Note: the PDK is modified. The flow below ran on ASAP7 with modified .lib files, in which the cells' delays, pin capacitances and power were randomly rescaled. The results are therefore not those of the original ASAP7. The other PDK files (.lef, .gds, wire RC) are unchanged.

===== config.mk =====
export PLATFORM = asap7
export DESIGN_NAME = qspi_mem_responder
export DESIGN_NICKNAME = d
export VERILOG_FILES = /design/src/rtl/qspi_resp_pkg.sv /design/src/rtl/qspi_edge_sync.sv /design/src/rtl/qspi_mem_responder.sv
export SDC_FILE = /design/constraint.sdc
export NUM_CORES = 1
export LEC_CHECK = 0
export ABC_AREA = 1
export ABC_CLOCK_PERIOD_IN_PS = 230
export BC_NLDM_LIB_FILES = /design/modified/asap7sc7p5t_AO_RVT_FF_nldm_211120.lib /design/modified/asap7sc7p5t_INVBUF_RVT_FF_nldm_220122.lib /design/modified/asap7sc7p5t_OA_RVT_FF_nldm_211120.lib /design/modified/asap7sc7p5t_SIMPLE_RVT_FF_nldm_211120.lib /design/modified/asap7sc7p5t_SEQ_RVT_FF_nldm_220123.lib
export BUFFER_PORTS_ARGS = -buffer_cell BUFx2_ASAP7_75t_R
export CORE_ASPECT_RATIO = 1.75
export CORE_MARGIN = 1
export CORE_UTILIZATION = 41
export CORNER = BC
export CTS_CLUSTER_SIZE = 28
export DETAILED_ROUTE_END_ITERATION = 12
export HOLD_SLACK_MARGIN = 10.0
export PLACE_DENSITY = 0.71
export SLEW_MARGIN = 5
export SYNTH_ARGS = -nofsm -noshare
export SYNTH_HDL_FRONTEND = slang
export SYNTH_SLANG_ARGS = --single-unit

===== constraint.sdc =====
# times in ps, capacitances in fF
create_clock -name clk -period 230 [get_ports clk]
set_clock_uncertainty 10 [all_clocks]
set_input_delay 23 -clock clk [delete_from_list [all_inputs] [get_ports clk]]
set_output_delay 23 -clock clk [all_outputs]
set_load 1 [all_outputs]

===== src/rtl/qspi_resp_pkg.sv =====
// Shared definitions for the QSPI memory responder: FSM states, default
// command codes and phase lengths in nibbles.
package qspi_resp_pkg;

  typedef enum logic [2:0] {
    ST_IDLE   = 3'd0,
    ST_CMD    = 3'd1,
    ST_ADDR   = 3'd2,
    ST_DUMMY  = 3'd3,
    ST_READ   = 3'd4,
    ST_WRITE  = 3'd5,
    ST_IGNORE = 3'd6
  } state_e;

  localparam logic [7:0] CMD_READ_DEFAULT  = 8'h0B;
  localparam logic [7:0] CMD_WRITE_DEFAULT = 8'h02;

  localparam logic [3:0] CMD_NIBBLES  = 4'd2;
  localparam logic [3:0] ADDR_NIBBLES = 4'd6;

endpackage


===== src/rtl/qspi_edge_sync.sv =====
// Brings the asynchronous SPI clock, chip select and data into the clk domain
// and turns SPI clock transitions into single-cycle rise/fall events.
module qspi_edge_sync (
  input  logic       clk,
  input  logic       rst,
  input  logic       spi_clk_in,
  input  logic       spi_cs_n,
  input  logic [3:0] spi_data_in,
  output logic       sclk_rise,
  output logic       sclk_fall,
  output logic       cs_n_sync,
  output logic [3:0] data_sync
);

  logic [1:0] sclk_sync_r;
  logic       sclk_prev_r;
  logic [1:0] cs_sync_r;
  logic [3:0] data_meta_r;
  logic [3:0] data_sync_r;

  // Two-flop synchronisers; data gets the same two-stage delay so it lines up with the clock event
  always_ff @(posedge clk or posedge rst) begin
    if (rst) begin
      sclk_sync_r <= 2'b00;
      sclk_prev_r <= 1'b0;
      cs_sync_r   <= 2'b11;
      data_meta_r <= 4'h0;
      data_sync_r <= 4'h0;
    end else begin
      sclk_sync_r <= {sclk_sync_r[0], spi_clk_in};
      sclk_prev_r <= sclk_sync_r[1];
      cs_sync_r   <= {cs_sync_r[0], spi_cs_n};
      data_meta_r <= spi_data_in;
      data_sync_r <= data_meta_r;
    end
  end

  assign sclk_rise = sclk_sync_r[1] & ~sclk_prev_r;
  assign sclk_fall = ~sclk_sync_r[1] & sclk_prev_r;
  assign cs_n_sync = cs_sync_r[1];
  assign data_sync = data_sync_r;

endmodule


===== src/rtl/qspi_mem_responder.sv =====
// Quad-SPI target that serves controller read/write commands from a simple
// byte-wide synchronous memory port, oversampling the SPI clock with clk.
module qspi_mem_responder
  import qspi_resp_pkg::*;
#(
  parameter int         ADDR_W       = 24,
  parameter int         DUMMY_CYCLES = 4,
  parameter logic [7:0] CMD_READ     = CMD_READ_DEFAULT,
  parameter logic [7:0] CMD_WRITE    = CMD_WRITE_DEFAULT
) (
  input  logic              clk,
  input  logic              rst,
  input  logic              spi_clk_in,
  input  logic              spi_cs_n,
  input  logic [3:0]        spi_data_in,
  output logic [3:0]        spi_data_out,
  output logic [3:0]        spi_data_oe,
  output logic [ADDR_W-1:0] mem_addr,
  output logic              mem_rd_req,
  input  logic [7:0]        mem_rd_data,
  input  logic              mem_rd_valid,
  output logic              mem_wr_en,
  output logic [7:0]        mem_wr_data,
  output logic              err_underrun
);

  localparam logic [ADDR_W-1:0] ADDR_ONE   = {{(ADDR_W-1){1'b0}}, 1'b1};
  localparam logic [3:0]        DUMMY_LAST = 4'(DUMMY_CYCLES - 1);

  logic        sclk_rise_s;
  logic        sclk_fall_s;
  logic        cs_n_sync_s;
  logic [3:0]  data_sync_s;

  state_e            state_r, state_s;
  logic [3:0]        cnt_r, cnt_s;
  logic [19:0]       shift_r, shift_s;
  logic              is_wr_r, is_wr_s;
  logic [ADDR_W-1:0] addr_r, addr_s;
  logic              rd_req_r, rd_req_s;
  logic              wr_en_r, wr_en_s;
  logic [7:0]        wr_data_r, wr_data_s;
  logic [7:0]        buf_r, buf_s;
  logic              buf_valid_r, buf_valid_s;
  logic [3:0]        lo_r, lo_s;
  logic              lo_valid_r, lo_valid_s;
  logic              pend_r, pend_s;
  logic              hi_phase_r, hi_phase_s;
  logic [3:0]        dout_r, dout_s;
  logic              oe_r, oe_s;
  logic              err_r, err_s;
  logic [7:0]        code_s;
  logic [23:0]       addr_full_s;

  qspi_edge_sync u_edge_sync (
    .clk         (clk),
    .rst         (rst),
    .spi_clk_in  (spi_clk_in),
    .spi_cs_n    (spi_cs_n),
    .spi_data_in (spi_data_in),
    .sclk_rise   (sclk_rise_s),
    .sclk_fall   (sclk_fall_s),
    .cs_n_sync   (cs_n_sync_s),
    .data_sync   (data_sync_s)
  );

  assign code_s      = {shift_r[3:0], data_sync_s};
  assign addr_full_s = {shift_r, data_sync_s};

  // Next-state and next-output logic for the whole transaction sequencer
  always_comb begin
    state_s     = state_r;
    cnt_s       = cnt_r;
    shift_s     = shift_r;
    is_wr_s     = is_wr_r;
    addr_s      = addr_r;
    rd_req_s    = 1'b0;
    wr_en_s     = 1'b0;
    wr_data_s   = wr_data_r;
    buf_s       = buf_r;
    buf_valid_s = buf_valid_r;
    lo_s        = lo_r;
    lo_valid_s  = lo_valid_r;
    pend_s      = pend_r;
    hi_phase_s  = hi_phase_r;
    dout_s      = dout_r;
    oe_s        = oe_r;
    err_s       = err_r;

    // The address advances in the cycle after a write strobe is presented
    if (wr_en_r) begin
      addr_s = addr_r + ADDR_ONE;
    end else begin
      addr_s = addr_r;
    end

    if (mem_rd_valid && pend_r) begin
      buf_s       = mem_rd_data;
      buf_valid_s = 1'b1;
      pend_s      = 1'b0;
    end else begin
      buf_s = buf_r;
    end

    if (cs_n_sync_s) begin
      state_s     = ST_IDLE;
      cnt_s       = 4'd0;
      oe_s        = 1'b0;
      dout_s      = 4'h0;
      pend_s      = 1'b0;
      buf_valid_s = 1'b0;
      lo_valid_s  = 1'b0;
      hi_phase_s  = 1'b1;
    end else begin
      case (state_r)
        ST_IDLE: begin
          state_s = ST_CMD;
          cnt_s   = 4'd0;
        end
        ST_CMD: begin
          if (sclk_rise_s) begin
            shift_s = {shift_r[15:0], data_sync_s};
            if (cnt_r == CMD_NIBBLES - 4'd1) begin
              cnt_s = 4'd0;
              if (code_s == CMD_READ) begin
                state_s = ST_ADDR;
                is_wr_s = 1'b0;
              end else if (code_s == CMD_WRITE) begin
                state_s = ST_ADDR;
                is_wr_s = 1'b1;
              end else begin
                state_s = ST_IGNORE;
              end
            end else begin
              cnt_s = cnt_r + 4'd1;
            end
          end else begin
            cnt_s = cnt_r;
          end
        end
        ST_ADDR: begin
          if (sclk_rise_s) begin
            shift_s = {shift_r[15:0], data_sync_s};
            if (cnt_r == ADDR_NIBBLES - 4'd1) begin
              cnt_s  = 4'd0;
              addr_s = addr_full_s[ADDR_W-1:0];
              if (is_wr_r) begin
                state_s    = ST_WRITE;
                hi_phase_s = 1'b1;
              end else begin
                state_s     = ST_DUMMY;
                rd_req_s    = 1'b1;
                pend_s      = 1'b1;
                buf_valid_s = 1'b0;
              end
            end else begin
              cnt_s = cnt_r + 4'd1;
            end
          end else begin
            cnt_s = cnt_r;
          end
        end
        ST_DUMMY: begin
          if (sclk_rise_s) begin
            if (cnt_r == DUMMY_LAST) begin
              cnt_s      = 4'd0;
              state_s    = ST_READ;
              hi_phase_s = 1'b1;
            end else begin
              cnt_s = cnt_r + 4'd1;
            end
          end else begin
            cnt_s = cnt_r;
          end
        end
        ST_READ: begin
          // The low nibble is parked in lo_r so the prefetch may refill buf_r early
          if (sclk_fall_s) begin
            oe_s = 1'b1;
            if (hi_phase_r) begin
              if (buf_valid_r) begin
                dout_s     = buf_r[7:4];
                lo_s       = buf_r[3:0];
                lo_valid_s = 1'b1;
              end else begin
                dout_s     = 4'h0;
                err_s      = 1'b1;
                lo_valid_s = 1'b0;
              end
              addr_s      = addr_r + ADDR_ONE;
              rd_req_s    = 1'b1;
              pend_s      = 1'b1;
              buf_valid_s = 1'b0;
              hi_phase_s  = 1'b0;
            end else begin
              if (lo_valid_r) begin
                dout_s = lo_r;
              end else begin
                dout_s = 4'h0;
                err_s  = 1'b1;
              end
              lo_valid_s = 1'b0;
              hi_phase_s = 1'b1;
            end
          end else begin
            oe_s = oe_r;
          end
        end
        ST_WRITE: begin
          if (sclk_rise_s) begin
            if (hi_phase_r) begin
              shift_s    = {shift_r[15:0], data_sync_s};
              hi_phase_s = 1'b0;
            end else begin
              wr_data_s  = {shift_r[3:0], data_sync_s};
              wr_en_s    = 1'b1;
              hi_phase_s = 1'b1;
            end
          end else begin
            wr_en_s = 1'b0;
          end
        end
        ST_IGNORE: begin
          state_s = ST_IGNORE;
        end
        default: begin
          state_s = ST_IDLE;
        end
      endcase
    end
  end

  // State and output registers
  always_ff @(posedge clk or posedge rst) begin
    if (rst) begin
      state_r     <= ST_IDLE;
      cnt_r       <= 4'd0;
      shift_r     <= 20'h0;
      is_wr_r     <= 1'b0;
      addr_r      <= {ADDR_W{1'b0}};
      rd_req_r    <= 1'b0;
      wr_en_r     <= 1'b0;
      wr_data_r   <= 8'h00;
      buf_r       <= 8'h00;
      buf_valid_r <= 1'b0;
      lo_r        <= 4'h0;
      lo_valid_r  <= 1'b0;
      pend_r      <= 1'b0;
      hi_phase_r  <= 1'b1;
      dout_r      <= 4'h0;
      oe_r        <= 1'b0;
      err_r       <= 1'b0;
    end else begin
      state_r     <= state_s;
      cnt_r       <= cnt_s;
      shift_r     <= shift_s;
      is_wr_r     <= is_wr_s;
      addr_r      <= addr_s;
      rd_req_r    <= rd_req_s;
      wr_en_r     <= wr_en_s;
      wr_data_r   <= wr_data_s;
      buf_r       <= buf_s;
      buf_valid_r <= buf_valid_s;
      lo_r        <= lo_s;
      lo_valid_r  <= lo_valid_s;
      pend_r      <= pend_s;
      hi_phase_r  <= hi_phase_s;
      dout_r      <= dout_s;
      oe_r        <= oe_s;
      err_r       <= err_s;
    end
  end

  assign spi_data_out = dout_r;
  assign spi_data_oe  = {4{oe_r}};
  assign mem_addr     = addr_r;
  assign mem_rd_req   = rd_req_r;
  assign mem_wr_en    = wr_en_r;
  assign mem_wr_data  = wr_data_r;
  assign err_underrun = err_r;

endmodule

===== asap7_excerpts/config.mk =====
# Some lines of asap7/config.mk
# The design's config.mk overrides what is set with ?=.
export DONT_USE_CELLS          = *x1p*_ASAP7* *xp*_ASAP7*
export DONT_USE_CELLS          += SDF* ICG*
export IO_PLACER_H             ?= M4
export IO_PLACER_V             ?= M5
export PLACE_DENSITY ?= 0.60
export MIN_ROUTING_LAYER       ?= M2
export MIN_CLK_ROUTING_LAYER   ?= M4
export MAX_ROUTING_LAYER       ?= M7

===== asap7_excerpts/tech.lef =====
# Some lines of asap7/lef/asap7_tech_1x_201209.lef
LAYER M2
  TYPE ROUTING ;
  DIRECTION HORIZONTAL ;
  WIDTH 0.018 ;
  PITCH 0.045 0.036 ;
END M2
LAYER M3
  TYPE ROUTING ;
  DIRECTION VERTICAL ;
  PITCH 0.036 ;
  WIDTH 0.018 ;
END M3
LAYER M4
  TYPE ROUTING ;
  DIRECTION HORIZONTAL ;
  PITCH 0.048 ;
  WIDTH 0.024 ;
END M4
LAYER M5
  TYPE ROUTING ;
  DIRECTION VERTICAL ;
  PITCH 0.048 ;
  WIDTH 0.024 ;
END M5
LAYER M6
  TYPE ROUTING ;
  DIRECTION HORIZONTAL ;
  PITCH 0.064 ;
  WIDTH 0.032 ;
END M6
LAYER M7
  TYPE ROUTING ;
  DIRECTION VERTICAL ;
  PITCH 0.064 ;
  WIDTH 0.032 ;
  TYPE ROUTING ;
  DIRECTION VERTICAL ;
END M7
# Some lines of asap7/lef/asap7sc7p5t_28_R_1x_220121a.lef
SITE asap7sc7p5t
  CLASS CORE ;
  SIZE 0.054 BY 0.270 ;
END asap7sc7p5t

===== asap7_excerpts/setRC.tcl =====
# Some lines of asap7/setRC.tcl
# Resistance in kohm and capacitance in fF, per um of wire. Final timing uses extracted values instead.
set_layer_rc -layer M2 -resistance 4.62311E-02 -capacitance 1.84542E-01
set_layer_rc -layer M3 -resistance 3.63251E-02 -capacitance 1.53955E-01
set_layer_rc -layer M4 -resistance 2.03083E-02 -capacitance 1.89434E-01
set_layer_rc -layer M5 -resistance 1.93005E-02 -capacitance 1.71593E-01
set_layer_rc -layer M6 -resistance 1.18619E-02 -capacitance 1.76146E-01
set_layer_rc -layer M7 -resistance 1.25311E-02 -capacitance 1.47030E-01
set_wire_rc -signal -resistance 3.23151E-02 -capacitance 1.73323E-01
set_wire_rc -clock -resistance 5.13971E-02 -capacitance 1.44549E-01

===== asap7_excerpts/modified/cells.lib =====
/* modified .lib (not the original values) */
/* Excerpt of the modified library that the flow read. It holds, for a selection of cell families,
   the type with the most instances after synthesis of the first run. Some cells of the worst setup
   path after layout of the first run are included. Delay tables are given for some arcs of that
   path, cut to the rows and columns near its slews and loads. Further tables are examples, with
   their first few index points only. Units and nominal conditions, the same in each file, are given
   once. Everything else is left out. */
/* /design/modified/asap7sc7p5t_AO_RVT_FF_nldm_211120.lib (modified) */
library (asap7sc7p5t_AO_RVT_FF_nldm_211120) {
  delay_model : table_lookup;
  capacitive_load_unit (1,ff);
  leakage_power_unit : "1pW";
  time_unit : "1ps";
  voltage_unit : "1V";
  nom_voltage : 0.77;
  lu_table_template (delay_template_7x7_x1) {
    variable_1 : input_net_transition;
    variable_2 : total_output_net_capacitance;
  }
  cell (AO21x1_ASAP7_75t_R) {
    area : 0.08748;
    leakage_power () {
      value : 77.0942;
    }
    pin (Y) {
      direction : output;
      function : "(A1 * A2) + (B)";
    }
    pin (A1) {
      direction : input;
      capacitance : 0.483606;
    }
    pin (A2) {
      direction : input;
      capacitance : 0.494655;
    }
    pin (B) {
      direction : input;
      capacitance : 0.494881;
    }
  }
  cell (AOI21x1_ASAP7_75t_R) {
    area : 0.11664;
    pin (Y) {
      direction : output;
      function : "(!A1 * !B) + (!A2 * !B)";
      timing () {
        related_pin : "A2";
        timing_sense : negative_unate;
        timing_type : combinational;
        cell_rise (delay_template_7x7_x1) {
          index_1 ("5, 10, 20");
          index_2 ("0.36, 0.72, 1.44");
          values ( \
            "4.63333, 5.30316, 6.60656", \
            "5.43588, 6.14282, 7.46396", \
            "6.57645, 7.40915, 8.93557" \
          );
        }
      }
    }
    pin (A1) {
      direction : input;
      capacitance : 0.967036;
    }
    pin (A2) {
      direction : input;
      capacitance : 0.850021;
    }
    pin (B) {
      direction : input;
      capacitance : 0.968464;
    }
  }
}
/* /design/modified/asap7sc7p5t_INVBUF_RVT_FF_nldm_220122.lib (modified) */
library (asap7sc7p5t_INVBUF_RVT_FF_nldm_211120) {
  lu_table_template (delay_template_7x7_x1) {
    variable_1 : input_net_transition;
    variable_2 : total_output_net_capacitance;
  }
  power_lut_template (power_template_7x7_x1) {
    variable_1 : input_transition_time;
    variable_2 : total_output_net_capacitance;
  }
  cell (BUFx2_ASAP7_75t_R) {
    area : 0.0729;
    leakage_power () {
      value : 113.942;
    }
    pin (Y) {
      direction : output;
      function : "A";
      timing () {
        related_pin : "A";
        timing_sense : positive_unate;
        timing_type : combinational;
        cell_rise (delay_template_7x7_x1) {
          index_1 ("5, 10, 20");
          index_2 ("1.44, 2.88");
          values ( \
            "9.75308, 11.5108", \
            "10.925, 12.6782", \
            "13.0019, 14.7442" \
          );
        }
      }
    }
    pin (A) {
      direction : input;
      capacitance : 0.582812;
    }
  }
  cell (INVx1_ASAP7_75t_R) {
    area : 0.04374;
    leakage_power () {
      value : 46.9673;
    }
    pin (Y) {
      direction : output;
      function : "!A";
      timing () {
        related_pin : "A";
        timing_sense : negative_unate;
        timing_type : combinational;
        cell_rise (delay_template_7x7_x1) {
          index_1 ("5, 10, 20");
          index_2 ("0.72, 1.44, 2.88");
          values ( \
            "4.73622, 6.5371, 10.0635", \
            "6.08402, 8.07062, 11.5811", \
            "7.99143, 10.6302, 14.7884" \
          );
        }
        cell_fall (delay_template_7x7_x1) {
          index_1 ("5, 10, 20");
          index_2 ("0.72, 1.44, 2.88, 5.76");
          values ( \
            "4.31808, 5.86849, 8.951, 15.0873", \
            "5.4376, 7.30177, 10.4601, 16.5366", \
            "6.84609, 9.34738, 13.2102, 19.5493" \
          );
        }
      }
      internal_power () {
        related_pin : "A";
        rise_power (power_template_7x7_x1) {
          index_1 ("5, 10, 20");
          index_2 ("0.72, 1.44");
          values ( \
            "0.263833, 0.271723", \
            "0.254026, 0.258774", \
            "0.257451, 0.259307" \
          );
        }
      }
    }
    pin (A) {
      direction : input;
      capacitance : 0.512787;
    }
  }
}
/* /design/modified/asap7sc7p5t_OA_RVT_FF_nldm_211120.lib (modified) */
library (asap7sc7p5t_OA_RVT_FF_nldm_211120) {
  lu_table_template (delay_template_7x7_x1) {
    variable_1 : input_net_transition;
    variable_2 : total_output_net_capacitance;
  }
  cell (OAI21x1_ASAP7_75t_R) {
    area : 0.11664;
    leakage_power () {
      value : 130.952;
    }
    pin (Y) {
      direction : output;
      function : "(!A1 * !A2) + (!B)";
      timing () {
        related_pin : "A1";
        timing_sense : negative_unate;
        timing_type : combinational;
        cell_rise (delay_template_7x7_x1) {
          index_1 ("5, 10");
          index_2 ("0.72, 1.44, 2.88");
          values ( \
            "8.69147, 10.8756, 15.1016", \
            "10.4077, 12.5576, 16.7964" \
          );
        }
      }
    }
    pin (A1) {
      direction : input;
      capacitance : 1.02854;
    }
    pin (A2) {
      direction : input;
      capacitance : 0.895504;
    }
    pin (B) {
      direction : input;
      capacitance : 1.14448;
    }
  }
}
/* /design/modified/asap7sc7p5t_SIMPLE_RVT_FF_nldm_211120.lib (modified) */
library (asap7sc7p5t_SIMPLE_RVT_FF_nldm_250407) {
  lu_table_template (delay_template_7x7) {
    variable_1 : input_net_transition;
    variable_2 : total_output_net_capacitance;
  }
  power_lut_template (power_template_7x7) {
    variable_1 : input_transition_time;
    variable_2 : total_output_net_capacitance;
  }
  cell (AND3x1_ASAP7_75t_R) {
    area : 0.08748;
    cell_leakage_power : 49.6514;
    leakage_power () {
      value : 49.6514;
    }
    pin (Y) {
      direction : output;
      function : "(A * B * C)";
      timing () {
        related_pin : "A";
        timing_sense : positive_unate;
        timing_type : combinational;
        cell_rise (delay_template_7x7) {
          index_1 ("5, 10");
          index_2 ("0.72, 1.44");
          values ( \
            "16.6758, 19.386", \
            "18.0052, 20.7004" \
          );
        }
      }
    }
    pin (A) {
      direction : input;
      capacitance : 0.58799;
    }
    pin (B) {
      direction : input;
      capacitance : 0.551202;
    }
    pin (C) {
      direction : input;
      capacitance : 0.580875;
    }
  }
  cell (NAND2x1_ASAP7_75t_R) {
    area : 0.08748;
    cell_leakage_power : 73.0228;
    leakage_power () {
      value : 73.0228;
    }
    pin (Y) {
      direction : output;
      function : "(!A) + (!B)";
    }
    pin (A) {
      direction : input;
      capacitance : 0.776866;
    }
    pin (B) {
      direction : input;
      capacitance : 0.777996;
    }
  }
  cell (NAND2x2_ASAP7_75t_R) {
    area : 0.1458;
    pin (Y) {
      direction : output;
      function : "(!A) + (!B)";
      timing () {
        related_pin : "A";
        timing_sense : negative_unate;
        timing_type : combinational;
        cell_rise (delay_template_7x7) {
          index_1 ("5, 10, 20, 40");
          index_2 ("5.76, 11.52, 23.04");
          values ( \
            "15.1363, 23.6836, 40.6553", \
            "17.0051, 25.5786, 42.5719", \
            "20.8313, 29.4317, 46.4578", \
            "27.5994, 37.2039, 54.2568" \
          );
        }
      }
    }
    pin (A) {
      direction : input;
      capacitance : 1.51134;
    }
    pin (B) {
      direction : input;
      capacitance : 1.59967;
    }
  }
  cell (NOR2x1_ASAP7_75t_R) {
    area : 0.08748;
    cell_leakage_power : 30.7348;
    leakage_power () {
      value : 30.7348;
    }
    pin (Y) {
      direction : output;
      function : "(!A * !B)";
      internal_power () {
        related_pin : "B";
        rise_power (power_template_7x7) {
          index_1 ("5, 10");
          index_2 ("0.72, 1.44, 2.88");
          values ( \
            "0.86251, 0.882443, 0.898474", \
            "0.840348, 0.856879, 0.878663" \
          );
        }
      }
    }
    pin (A) {
      direction : input;
      capacitance : 0.947813;
    }
    pin (B) {
      direction : input;
      capacitance : 0.960645;
    }
  }
  cell (NOR2x2_ASAP7_75t_R) {
    area : 0.1458;
    pin (Y) {
      direction : output;
      function : "(!A * !B)";
      timing () {
        related_pin : "A";
        timing_sense : negative_unate;
        timing_type : combinational;
        cell_fall (delay_template_7x7) {
          index_1 ("20, 40, 80");
          index_2 ("2.88, 5.76");
          values ( \
            "11.9784, 15.5369", \
            "15.4638, 20.081", \
            "20.1036, 26.1792" \
          );
        }
      }
    }
    pin (A) {
      direction : input;
      capacitance : 1.83423;
    }
    pin (B) {
      direction : input;
      capacitance : 1.93712;
    }
  }
  cell (OR3x1_ASAP7_75t_R) {
    area : 0.08748;
    cell_leakage_power : 69.1664;
    leakage_power () {
      value : 69.1664;
    }
    pin (Y) {
      direction : output;
      function : "(A) + (B) + (C)";
      timing () {
        related_pin : "A";
        timing_sense : positive_unate;
        timing_type : combinational;
        cell_rise (delay_template_7x7) {
          index_1 ("5, 10");
          index_2 ("0.72, 1.44, 2.88");
          values ( \
            "10.6845, 12.9107, 17.0834", \
            "12.1897, 14.4187, 18.5994" \
          );
        }
      }
    }
    pin (A) {
      direction : input;
      capacitance : 0.62101;
    }
    pin (B) {
      direction : input;
      capacitance : 0.582528;
    }
    pin (C) {
      direction : input;
      capacitance : 0.613955;
    }
  }
  cell (TIEHIx1_ASAP7_75t_R) {
    area : 0.04374;
    cell_leakage_power : 0.795658;
    leakage_power () {
      value : 0.795658;
    }
    pin (H) {
      direction : output;
      function : "1";
    }
  }
  cell (XOR2x2_ASAP7_75t_R) {
    area : 0.16038;
    cell_leakage_power : 176.646;
    leakage_power () {
      value : 176.646;
    }
    pin (Y) {
      direction : output;
      function : "(A * !B) + (!A * B)";
      timing () {
        related_pin : "A";
        timing_sense : non_unate;
        timing_type : combinational;
        cell_rise (delay_template_7x7) {
          index_1 ("20, 40");
          index_2 ("1.44, 2.88");
          values ( \
            "22.3193, 24.4522", \
            "25.4248, 27.5408" \
          );
        }
      }
    }
    pin (A) {
      direction : input;
      capacitance : 0.846452;
    }
    pin (B) {
      direction : input;
      capacitance : 0.919479;
    }
  }
}
/* /design/modified/asap7sc7p5t_SEQ_RVT_FF_nldm_220123.lib (modified) */
library (asap7sc7p5t_SEQ_RVT_FF_nldm_220123) {
  lu_table_template (delay_template_7x7) {
    variable_1 : input_net_transition;
    variable_2 : total_output_net_capacitance;
  }
  power_lut_template (passive_power_template_7x1) {
    variable_1 : input_transition_time;
  }
  cell (DFFASRHQNx1_ASAP7_75t_R) {
    area : 0.37908;
    leakage_power () {
      value : 257.406;
    }
    pin (QN) {
      direction : output;
      function : "IQN";
      timing () {
        related_pin : "CLK";
        timing_sense : non_unate;
        timing_type : rising_edge;
        cell_rise (delay_template_7x7) {
          index_1 ("10, 20");
          index_2 ("2.88, 5.76");
          values ( \
            "40.1801, 48.3079", \
            "42.4545, 50.5849" \
          );
        }
      }
    }
    pin (CLK) {
      direction : input;
      capacitance : 0.387427;
      internal_power () {
        when : "(!D * !RESETN * !SETN * !QN)";
        rise_power (passive_power_template_7x1) {
          index_1 ("5, 10, 20");
          values ( \
            "0.304395, 0.299991, 0.295725" \
          );
        }
      }
    }
    pin (D) {
      direction : input;
      capacitance : 0.48004;
    }
    pin (RESETN) {
      direction : input;
      capacitance : 0.61824;
    }
    pin (SETN) {
      direction : input;
      capacitance : 0.896634;
    }
    ff (IQN,IQNN) {
      clear : "!SETN";
      clocked_on : "CLK";
      next_state : "!D";
      preset : "!RESETN";
    }
  }
}

# results with the modified .lib
# Cells and area after synthesis of the first run, for the excerpt's cell types
# synth_cells_by_type
cell_type	count	area_um2
INVx1	143	6.255
DFFASRHQNx1	97	36.771
NOR2x1	82	7.173
AO21x1	65	5.686
AOI21x1	64	7.465
AND3x1	54	4.724
NAND2x1	43	3.762
BUFx2	26	1.895
XOR2x2	13	2.085
OAI21x1	12	1.400
NOR2x2	8	1.166
NAND2x2	6	0.875
OR3x1	2	0.175
TIEHIx1	1	0.044
other types (27)	115	14.813
all cells	731	94.289

# Slew, load and delay along the final worst setup path of the first run
# Loads are pin plus wire capacitance. Wire resistance can move a delay away from a plain table lookup.
# layout_path_start
path_type	reg2reg
launch_clk_at_ps	36.8
# layout_path_arcs
cell_type	arc	edges	input_wire_delay_ps	in_slew_ps	fanout	output_load_fF	arc_delay_ps	t_out_ps
DFFASRHQNx1	CLK -> QN	rise -> rise	0.0	13.9	5	5.14	47.3	84.1
NOR2x2	A -> Y	rise -> fall	0.3	35.0	3	3.38	15.3	99.7
NAND2x2	A -> Y	fall -> rise	0.2	17.1	5	7.02	21.3	121.3
NOR2x1	B -> Y	rise -> fall	0.7	30.8	3	3.53	18.0	140.0
XOR2x2	A -> Y	fall -> rise	0.2	23.0	2	2.21	23.9	164.0
NOR2x1	B -> Y	rise -> fall	0.2	9.3	1	1.03	7.1	171.3
AOI21x1	B -> Y	fall -> rise	0.1	16.8	2	1.60	9.3	180.7
INVx1	A -> Y	rise -> fall	0.1	13.8	2	1.98	9.3	190.1
AOI21x1	A2 -> Y	fall -> rise	0.1	12.2	1	0.56	6.1	196.3
INVx1	A -> Y	rise -> fall	0.0	7.4	1	0.92	5.3	201.7
AOI21x1	A2 -> Y	fall -> rise	0.0	6.2	1	1.13	6.2	207.9
NOR2x1	B -> Y	rise -> fall	0.1	11.9	1	0.76	6.9	214.9
INVx1	A -> Y	fall -> rise	0.1	8.1	1	0.59	5.2	220.2
# layout_capture
t_arrival_ps	220.3
t_required_ps	245.8
path_slack_ps	25.5

# results with the modified .lib
==> out/results.txt, run 1 <==
Outcome = finished, final reports clean
Arr. time, crit path = 220 ps
Slew Viols, Final = 0
Share of cells above drive strength 1 = 25.8%
Die height = 22.1 um
Crit Reg-Reg Endpoint = mem_addr[6]
Final period utilization = 88.9%
Mapped Area = 94.3 um2
CP Data Required Time = 246 ps
Max Freq = 4.89 GHz
Max Cap Viol = 0
Netlist cell types = 41
Vias in the first global route = 6441
Clk sink count = 97
PwrDens = 20100 mW/mm2
FF-to-FF setup slack = 26 ps
# diodes = 0
Simple-gate area share of the yosys netlist = 23.2%
Via density = 6.13
Area grow syn2layout = 18.6%
All-Layer GR Usage = 8.64%
Leakage power = 62.1 nW
Num rows = 74
Final hold violation count = 0
Seq/Total Area, Yosys = 39.0%
Number of H-tree levels = 3
Main synth FF type = DFFASRHQNx1
Yosys warns = 1
First-pass DRT Iterations = 4
M2 Wirelength = 623 um
WHS Endpoint = pend_r
Overflow after GRT = 0
Vias = 6716
M3 wire len = 1230 um
Yosys top cell area share = 39.0%
Clock Power Share = 15.6%
Routed wire per std cell = 1.85 um
Xor and xnor area share after synthesis = 2.74%
Least-Margin Pin Slew = 86.3 ps
Nets@finish = 961
First-pass GRT wire length = 3180 um
Final wirelength = 2030 um
Largest net degree at the start of global routing = 50
Crit Reg-Reg Startpoint = mem_addr[0]
Hpwl dp = 1490 um
Initial DRC count = 198
Switching Fraction = 38.2%
Worst setup EP type = flip-flop
Hold Path Depth = 6
Post-route ant nets = 0
Post-synth ARST share = 100%
Register-to-Register Path Depth = 12
Most frequent cell after synthesis = INVx1
DIE AREA = 297 um2
Worst hold path startpoint = mem_rd_valid
Power share of the combinational group = 52.5%
IO buf count = 59
Worst slew margin = 73.0%
TNS Setup = 0 ps
Mean Syn Cell Area = 0.129 um2
Initial core utilization = 41.4%
Area leader, netlist = DFFASRHQNx1
Combinational family with the most area after synthesis = compound AO/OA/AOI/OAI gates
M4 Routed Length = 111 um
Mapped Cells = 731
Die width = 13.5 um
# DRC = 0
Adder-cell share of the synthesized area = 0%
Core Footprint = 228 um2
# IOs = 60
CTS tree = done
Max Root-Sink Buffers = 2
Crit Path Category = reg -> reg
Cell Int Power = 1.39 mW
Worst Hold Class = in -> reg
CTS resizes = 0
Tmin final = 204 ps
Worst vdd ir = 5.88 mV
Worst Setup Start Kind = flip-flop
Gpl congestion = 0.558
# setup viols final = 0
Post-synthesis register bit count = 97
Clock Latency Late Sink = 37 ps
Sequential power share = 31.9%
Post-synthesis compound-gate area fraction = 23.8%
Unrepaired setup endpoints after global routing = false
Cts bufs inserted = 9
CP max FO = 5
Clk slew on worst S/H paths = 14 ps
Total placed instance area = 105 um2
NetSw = 0.860 mW
Post-route cell area = 112 um2
Clock root cell = BUFx4
Synth cell count leaders = 143 x INVx1, 97 x DFFASRHQNx1, 82 x NOR2x1
Dominant cells by area after synthesis = DFFASRHQNx1 39%, AOI21x1 7.9%, NOR2x1 7.6%, INVx1 6.6%, AO21x1 6.0%
==> per-stage QoR <==
| stage | std cells | power [mW] | hold slack [ps] | setup slack, ps | util, % |
|---|---|---|---|---|---|
| 4_1_cts | 1096 | 2.26 | 10.4 | 25.5 | 49.1 |
| 5_1_grt | 1096 | 2.34 | 11.3 | 14.1 | 49.1 |
| 3_3_place_gp | 1011 | 1.84 | 12.8 | 28.6 | 46.3 |
| 6_report | 1096 | 2.25 | 13.7 | 25.5 | 49.1 |
| 3_5_place_dp | 1011 | 1.84 | 12.8 | 27.2 | 46.3 |
| 2_1_floorplan | 827 | 1.70 | 4.62 | 20.2 | - |
==> cells in the final DEF, fill, tap and decap left out, types with 4 or more instances in the layout <==
| cell type | Yosys | layout |
|---|---|---|
| AND2x2 | 12 | 12 |
| AND3x1 | 54 | 54 |
| AO21x1 | 65 | 65 |
| AO221x1 | 7 | 7 |
| AO31x2 | 9 | 9 |
| AOI211x1 | 4 | 4 |
| AOI21x1 | 64 | 64 |
| AOI22x1 | 12 | 12 |
| BUFx2 | 26 | 129 |
| BUFx3 | 7 | 14 |
| BUFx4 | 1 | 9 |
| DFFASRHQNx1 | 97 | 97 |
| INVx1 | 143 | 143 |
| INVx2 | 8 | 9 |
| INVx3 | 6 | 6 |
| INVx4 | 2 | 6 |
| NAND2x1 | 43 | 43 |
| NAND2x2 | 6 | 6 |
| NAND3x1 | 5 | 5 |
| NOR2x1 | 82 | 82 |
| NOR2x2 | 8 | 8 |
| NOR3x1 | 5 | 5 |
| OA21x2 | 11 | 11 |
| OAI21x1 | 12 | 12 |
| TIEHIx1 | 1 | 97 |
| XOR2x2 | 13 | 13 |
==> power by group through the flow <==
| stage | logic, mW | registers [mW] | clock network [mW] |
|---|---|---|---|
| after floorplan | 0.977 | 0.721 | 0 |
| after global placement | 1.11 | 0.729 | 0 |
| after detailed placement | 1.11 | 0.731 | 0 |
| after CTS | 1.18 | 0.720 | 0.359 |
| after global routing | 1.24 | 0.727 | 0.376 |
| final | 1.18 | 0.719 | 0.351 |
==> layer usage <==
layer  track usage, %  up-vias  share of wire [%]
M7                  0        -                  0
M6                  0        0                  0
M5               2.81        0                3.1
M4               1.80       49                5.5
M3               21.3      267                 61
M2               15.5     3754                 31
M1                  -     2646                  -
==> cells by family after synthesis <==
logic type,after synthesis
other,1
AO/OA/AOI/OAI,193
flip-flops,97
AND/OR/NAND/NOR,227
XOR/XNOR,16
buffers and inverters,197
==> worst max-delay path: stages, from the launching register on <==
cell and delay (ps):
DFFASRHQNx1 47, NOR2x2 15, NAND2x2 21, NOR2x1 18, XOR2x2 24, NOR2x1 7
AOI21x1 9, INVx1 9, AOI21x1 6, INVx1 5, AOI21x1 6, NOR2x1 7
INVx1 5
==> what timing repair did <==
item | CTS | global route
setup buffers | 0 | 0
hold buffers | 70 | 0
endpoints found under the hold margin | 41 | 0
==> area by class of cell <==
cell class,count,area [um2]
multi-input combinational,436,47.0
inverter,159,7.35
clock buffer,10,1.04
fill,1287,116
tie,97,4.24
sequential,97,36.8
clock inverter,5,0.394
tap,148,4.32
timing repair buffer,144,10.8
==> worst max-delay path by stage <==
stage	endpoint	depth (start not counted)	startpoint
after CTS	lo_r[0]	6	state_r[1]
final	mem_addr[6]	12	mem_addr[0]
after global routing	lo_r[3]	6	state_r[1]
after global placement	lo_r[1]	5	state_r[1]
after detailed placement	lo_r[1]	6	state_r[1]
after floorplan	hi_phase_r	1	rst
==> registers in the layout, summed over array words and instances (netlist names), 2 cells and up <==
signal,count
mem_addr,24
shift_r,20
buf_r,8
mem_wr_data,8
cnt_r,4
lo_r,4
spi_data_out,4
u_edge_sync.data_meta_r,4
u_edge_sync.data_sync,4
state_r,3
u_edge_sync.cs_sync_r,2
u_edge_sync.sclk_sync_r,2
Note: power is estimated with default switching activity, not from simulation.
==> run 2: changes to the inputs <==
Settings changed: ABC_CLOCK_PERIOD_IN_PS 230 to 217, PLACE_DENSITY 0.71 to 0.61.
Clock period 230 ps to 217 ps, I/O delays scaled along.
# results with the modified .lib
==> out/results.txt, run 2 (synthesized netlist as in run 1, its figures left out) <==
Outcome = finished, final reports clean
Clock root cell = BUFx4
Worst setup EP type = flip-flop
Worst Setup Slack, final = 14.3 ps (-11.3 ps)
Clk sink count = 97 (unchanged)
Final period utilization = 93.4% (+4.5 points)
Critical-path cell list = NOR2x2 > NAND2x2 > NOR2x1 > XOR2x2 > NOR2x1 > AOI21x1 > INVx1 > AOI21x1 > INVx1 > AOI21x1 > NOR2x1 > INVx1
Arr. time, crit path = 219 ps (about the same)
Worst vdd ir = 6.36 mV (+8.2%)
Cts bufs inserted = 9 (unchanged)
Die width = 13.5 um (unchanged)
Total placed instance area = 106 um2 (+0.75%)
DIE AREA = 297 um2 (unchanged)
# setup viols final = 0 (unchanged)
Max Root-Sink Buffers = 2 (unchanged)
Worst path slowest cell = DFFASRHQNx1
Sequential power share = 29.2% (-2.7 points)
Least-Margin Pin Slew = 118 ps (+31.6 ps)
Clk slew on worst S/H paths = 16 ps (+2 ps)
Overflow after GRT = 0 (unchanged)
Leakage power = 64.3 nW (+3.5%)
CP Data Required Time = 234 ps (-12 ps)
Pwr Total = 2.60 mW (+15%)
Most common cell after layout, fill and taps aside = INVx1
Power share of the combinational group = 49.8% (-2.7 points)
Most frequent cells in the layout = 143 x INVx1, 127 x BUFx2, 97 x DFFASRHQNx1, 97 x TIEHIx1, 82 x NOR2x1
NetSw = 0.936 mW (+8.8%)
Crit Path Category = reg -> reg
Routed wire per std cell = 1.89 um (+2.2%)
Slew Viols, Final = 0 (unchanged)
TNS Setup = 0 ps (unchanged)
Gpl congestion = 0.551 (-1.3%)
Core Footprint = 228 um2 (unchanged)
IO buf count = 59 (unchanged)
Final wirelength = 2090 um (+3.0%)
CP max FO = 5 (unchanged)
Via density = 6.15 (+0.37%)
Die height = 22.1 um (unchanged)
All-Layer GR Usage = 8.97% (+0.32 points)
Switching Fraction = 36.1% (-2.2 points)
# IOs = 60 (unchanged)
Unrepaired setup endpoints after global routing = false
Largest net degree at the start of global routing = 40 (-20%)
Final hold violation count = 0 (unchanged)
Largest register FFs = 24 (unchanged)
CTS resizes = 0 (unchanged)
First-pass DRT Iterations = 4 (unchanged)
Tmin final = 203 ps (-1.73 ps)
# diodes = 0 (unchanged)
PwrDens = 22900 mW/mm2 (+14%)
Clock Power Share = 21.0% (+5.4 points)
Post-route ant nets = 0 (unchanged)
Max Freq = 4.93 GHz (+0.86%)
Share of cells above drive strength 1 = 26.5% (+0.62 points)
CTS tree = done
Vias = 6790 (+1.1%)
Initial DRC count = 159 (-20%)
Post-route cell area = 113 um2 (+1.3%)
Hpwl dp = 1560 um (+4.4%)
Cell Int Power = 1.66 mW (+19%)
Num rows = 74 (unchanged)
Vias in the first global route = 6383 (-0.90%)
# DRC = 0 (unchanged)
Nets@finish = 968 (+0.73%)
Worst slew margin = 63.2% (-9.9 points)
Area grow syn2layout = 20.1%
Number of H-tree levels = 3 (unchanged)
Worst Hold Class = reg -> reg
Clock Latency Late Sink = 38 ps (about the same)
First-pass GRT wire length = 3270 um (+2.9%)
Max Cap Viol = 0 (unchanged)
Worst slack, placed = 18.8 ps (-8.38 ps)
Initial core utilization = 41.4% (unchanged)
CP max stage delay = 46 ps (about the same)
Worst Setup Start Kind = flip-flop
==> run 2: cell types whose count changed in the layout (fill, tap and decap cells not counted) <==
cell    delta
BUFx2      -2
BUFx24     +2
INVx4      -2
INVx3      +1
BUFx3      +9
==> run 2: path summary, 6_finish.rpt <==
path	start	slack, ps	end	cells after the start
min	u_edge_sync.cs_sync_r[0]	14	u_edge_sync.cs_sync_r[1]	1
max	mem_addr[1]	14	mem_addr[6]	12
max reg2reg	mem_addr[1]	14	mem_addr[6]	12
min in group asynchronous	rst	17	u_edge_sync.data_sync[0]	4
max in group asynchronous	rst	125	lo_r[1]	5
min reg2reg	u_edge_sync.cs_sync_r[0]	14	u_edge_sync.cs_sync_r[1]	1
==> run 2: worst max-delay path, delay by kind of cell, from the launching register on <==
kind | cells | cell delay, ps
buffers and inverters | 3 | 20
AOI/OAI and AO/OA | 3 | 22
DFF | 1 | 46
xor gates and xnor gates | 1 | 24
and+or+nand+nor | 5 | 67
==> run 2: final cells by class <==
type,count,area (um2)
Tap cell,148,4.32
Clock buffer,12,1.91
Fill cell,1302,114
Clock inverter,4,0.292
Inverter,159,7.35
Sequential cell,97,36.8
Tie cell,97,4.24
Multi-Input combinational cell,436,47.0
Timing Repair Buffer,151,11.4
==> run 2: repair_timing <==
item	CTS	global route
setup buffers	0	0
hold buffers	68	0
hold endpoints to repair	47	0
==> run 2: power by group through the flow <==
stage / combinational (mW) / sequential (mW) / clock [mW]
2_1_floorplan: 1.04 / 0.764 / 0
3_3_place_gp: 1.22 / 0.770 / 0
3_5_place_dp: 1.22 / 0.772 / 0
4_1_cts: 1.29 / 0.761 / 0.553
5_1_grt: 1.35 / 0.768 / 0.573
6_report: 1.29 / 0.759 / 0.546
==> run 2: through the flow <==
| step | std cells | hold WS, ps | utilization [%] |
|---|---|---|---|
| 3_5_place_dp | 1020 | 11.5 | 46.6 |
| 6_report | 1104 | 13.9 | 49.8 |
| 2_1_floorplan | 827 | 3.32 | - |
| 5_1_grt | 1104 | 11.9 | 49.8 |
| 4_1_cts | 1104 | 12.0 | 49.8 |
| 3_3_place_gp | 1020 | 11.5 | 46.6 |
==> run 2: per-layer routing <==
layer / share of wire (%) / global-route usage, % / up-vias / routed length (um)
M6: 0 / 0 / 0 / 0
M2: 32 / 16.6 / 3857 / 674
M5: 2.0 / 1.99 / 0 / 41
M7: 0 / 0 / - / 0
M1: - / - / 2660 / -
M3: 59 / 21.8 / 239 / 1240
M4: 6.2 / 2.56 / 34 / 130
==> run 3: changes to the inputs <==
Settings changed: ABC_AREA 1 to default, PLACE_DENSITY 0.61 to 0.62.
# results with the modified .lib
==> out/results.txt, run 3 <==
Post-synthesis register bit count = 97 (unchanged)
FILL cells = 994 (-24%)
Arr. time, crit path = 229 ps (+10 ps)
CTS resizes = 0 (unchanged)
Die height = 20.4 um (-7.7%)
NetSw = 0.545 mW (-42%)
CP max FO = 5 (unchanged)
FF+latch area = 36.8 um2 (unchanged)
Sequential power share = 38.8% (+9.6 points)
Mapped Area = 79.1 um2 (-16%)
All-Layer GR Usage = 9.14% (+0.18 points)
Max Freq = 4.69 GHz (-5.0%)
Post-synth ARST share = 100% (unchanged)
Netlist cell types = 34 (-17%)
Unrepaired setup endpoints after global routing = true
Pwr Total = 1.75 mW (-33%)
Yosys warns = 1 (unchanged)
Most frequent cell after synthesis = DFFASRHQNx1
Synth cell count leaders = 97 x DFFASRHQNx1, 92 x INVx1, 63 x NAND2x1
Clk sink count = 97 (unchanged)
Worst Setup Slack, final = 3.67 ps (-10.6 ps)
Die width = 12.5 um (-7.2%)
Seq/Total Area, Yosys = 46.5% (+7.5 points)
Nets@finish = 818 (-15%)
Number of H-tree levels = 3 (unchanged)
DIE AREA = 255 um2 (-14%)
IO buf count = 59 (unchanged)
Switching Fraction = 31.1% (-4.9 points)
Largest net degree at the start of global routing = 46 (+15%)
Worst Setup Start Kind = flip-flop
Vias = 6108 (-10%)
Clock root cell = BUFx4
Clk slew on worst S/H paths = 16 ps (about the same)
Final hold violation count = 0 (unchanged)
Overflow after GRT = 0 (unchanged)
Hpwl dp = 1370 um (-12%)
Dominant cells by area after synthesis = DFFASRHQNx1 47%, OA21x2 7.1%, NAND2x1 7.0%, INVx1 5.1%, AO32x1 4.7%
Initial core utilization = 41.9% (+0.51 points)
Max Cap Viol = 0 (unchanged)
Initial DRC count = 155 (-2.5%)
Tmin final = 213 ps (+10.6 ps)
Via density = 6.50 (+5.7%)
Outcome = finished, final reports clean
Routed wire per std cell = 1.95 um (+3.3%)
Power share of the combinational group = 33.0% (-17 points)
Final period utilization = 98.3% (+4.9 points)
Worst Hold Class = in -> async
Mean Syn Cell Area = 0.140 um2 (+8.3%)
# IOs = 60 (unchanged)
Finished Layout Cells = 940 (-15%)
Worst vdd ir = 5.96 mV (-6.2%)
Main synth FF type = DFFASRHQNx1
Most common cell after layout, fill and taps aside = BUFx2
Vias in the first global route = 6045 (-5.3%)
Yosys top cell area share = 46.5% (+7.5 points)
Placed Cells = 862 (-15%)
# DRC = 0 (unchanged)
Leakage power = 65.3 nW (+1.5%)
Num rows = 67 (-9.5%)
# setup viols final = 0 (unchanged)
Area leader, netlist = DFFASRHQNx1
CP Data Required Time = 233 ps (about the same)
Most frequent cells in the layout = 119 x BUFx2, 97 x DFFASRHQNx1, 97 x TIEHIx1
First-pass DRT Iterations = 4 (unchanged)
Gpl congestion = 0.584 (+6.0%)
Slew Viols, Final = 0 (unchanged)
PwrDens = 17400 mW/mm2 (-24%)
Worst slew margin = 75.7% (+12 points)
Post-route ant nets = 0 (unchanged)
Mapped Cells = 566 (-23%)
Crit Path Category = reg -> reg
Final wirelength = 1840 um (-12%)
First-pass GRT wire length = 2930 um (-10%)
Clock Latency Late Sink = 37 ps (about the same)
# diodes = 0 (unchanged)
Worst slack, placed = 0.826 ps (-18.0 ps)
Core Footprint = 189 um2 (-17%)
Multi-input logic area = 35.0 um2 (-25%)
Worst setup EP type = flip-flop
Least-Margin Pin Slew = 77.9 ps (-40.0 ps)
Final core occ = 53.2% (+3.5 points)
Max Root-Sink Buffers = 2 (unchanged)
Cts bufs inserted = 9 (unchanged)
CTS tree = done
Largest register FFs = 24 (unchanged)
Area grow syn2layout = 27.0%
Share of cells above drive strength 1 = 37.1% (+11 points)
Cell Int Power = 1.21 mW (-27%)
Clock Power Share = 28.2% (+7.2 points)
[run 3: kinds of logic after synthesis]
group           Yosys count  share of synthesized area [%]
other cells               1                         0.0553
xor+xnor                 18                           3.65
buf+inv                 135                           9.17
flops                    97                           46.5
compound gates          154                           22.0
simple gates            161                           18.6
[run 3: critical path: stages (launching register included)]
cell and delay [ps]:
DFFASRHQNx1 37, OR4x1 35, OR3x1 32, OR3x2 33, OR4x1 32, NAND2x1 9, AO32x1 13
[run 3: cell type report]
| type | count | share of cell area (%) |
|---|---|---|
| multi-input combinational | 333 | 34.9 |
| inverter | 92 | 4.02 |
| tap | 134 | 3.89 |
| clock inverter | 6 | 1.76 |
| tie | 97 | 4.23 |
| sequential | 97 | 36.6 |
| clock buffer | 10 | 1.35 |
| timing repair buffer | 171 | 13.2 |
[run 3: power by group through the flow]
stage	sequential, mW	clock (mW)	combinational (mW)
6_report	0.679	0.494	0.577
2_1_floorplan	0.673	0	0.433
3_3_place_gp	0.692	0	0.519
3_5_place_dp	0.694	0	0.521
4_1_cts	0.681	0.499	0.575
5_1_grt	0.686	0.517	0.604
[run 3: worst paths after layout]
check                                                 from  slack (ps)  cells past startpoint                  endpoint
worst max-delay path                           mem_addr[7]           4                      6              mem_addr[22]
worst min-delay path                                   rst          11                      6  u_edge_sync.data_sync[3]
worst max register to register                 mem_addr[7]           4                      6              mem_addr[22]
worst min register to register  u_edge_sync.data_meta_r[1]          15                      1  u_edge_sync.data_sync[1]
max in group asynchronous                              rst         144                      6                hi_phase_r
min in group clk                              mem_rd_valid          13                      5                  buf_r[3]
[run 3: routing by layer]
metal / track usage [%] / share of wire, % / routed length, um
M6: 0 / 0 / 0
M2: 16.4 / 30 / 547
M7: 0 / 0 / 0
M4: 1.76 / 6.9 / 126
M3: 22.4 / 60 / 1100
M5: 3.09 / 3.5 / 64
[run 3: through the flow]
step                      hold WS, ps  TNS (ps)  instance area (um2)
after detailed placement         11.5         0                 92.7
after global routing             11.4     -2.51                  100
after floorplan                  3.32     -25.5                 83.3
after CTS                        12.1         0                  100
after global placement           11.5         0                 92.7
final                            11.4         0                  100
[run 3: timing repair]
item | 4_1_cts | 5_1_grt
endpoints found under the setup margin | 2 | 5
endpoints found under the hold margin | 51 | 0
setup buffers | 0 | 2
pin swaps | 4 | 4
hold buffers | 60 | 0
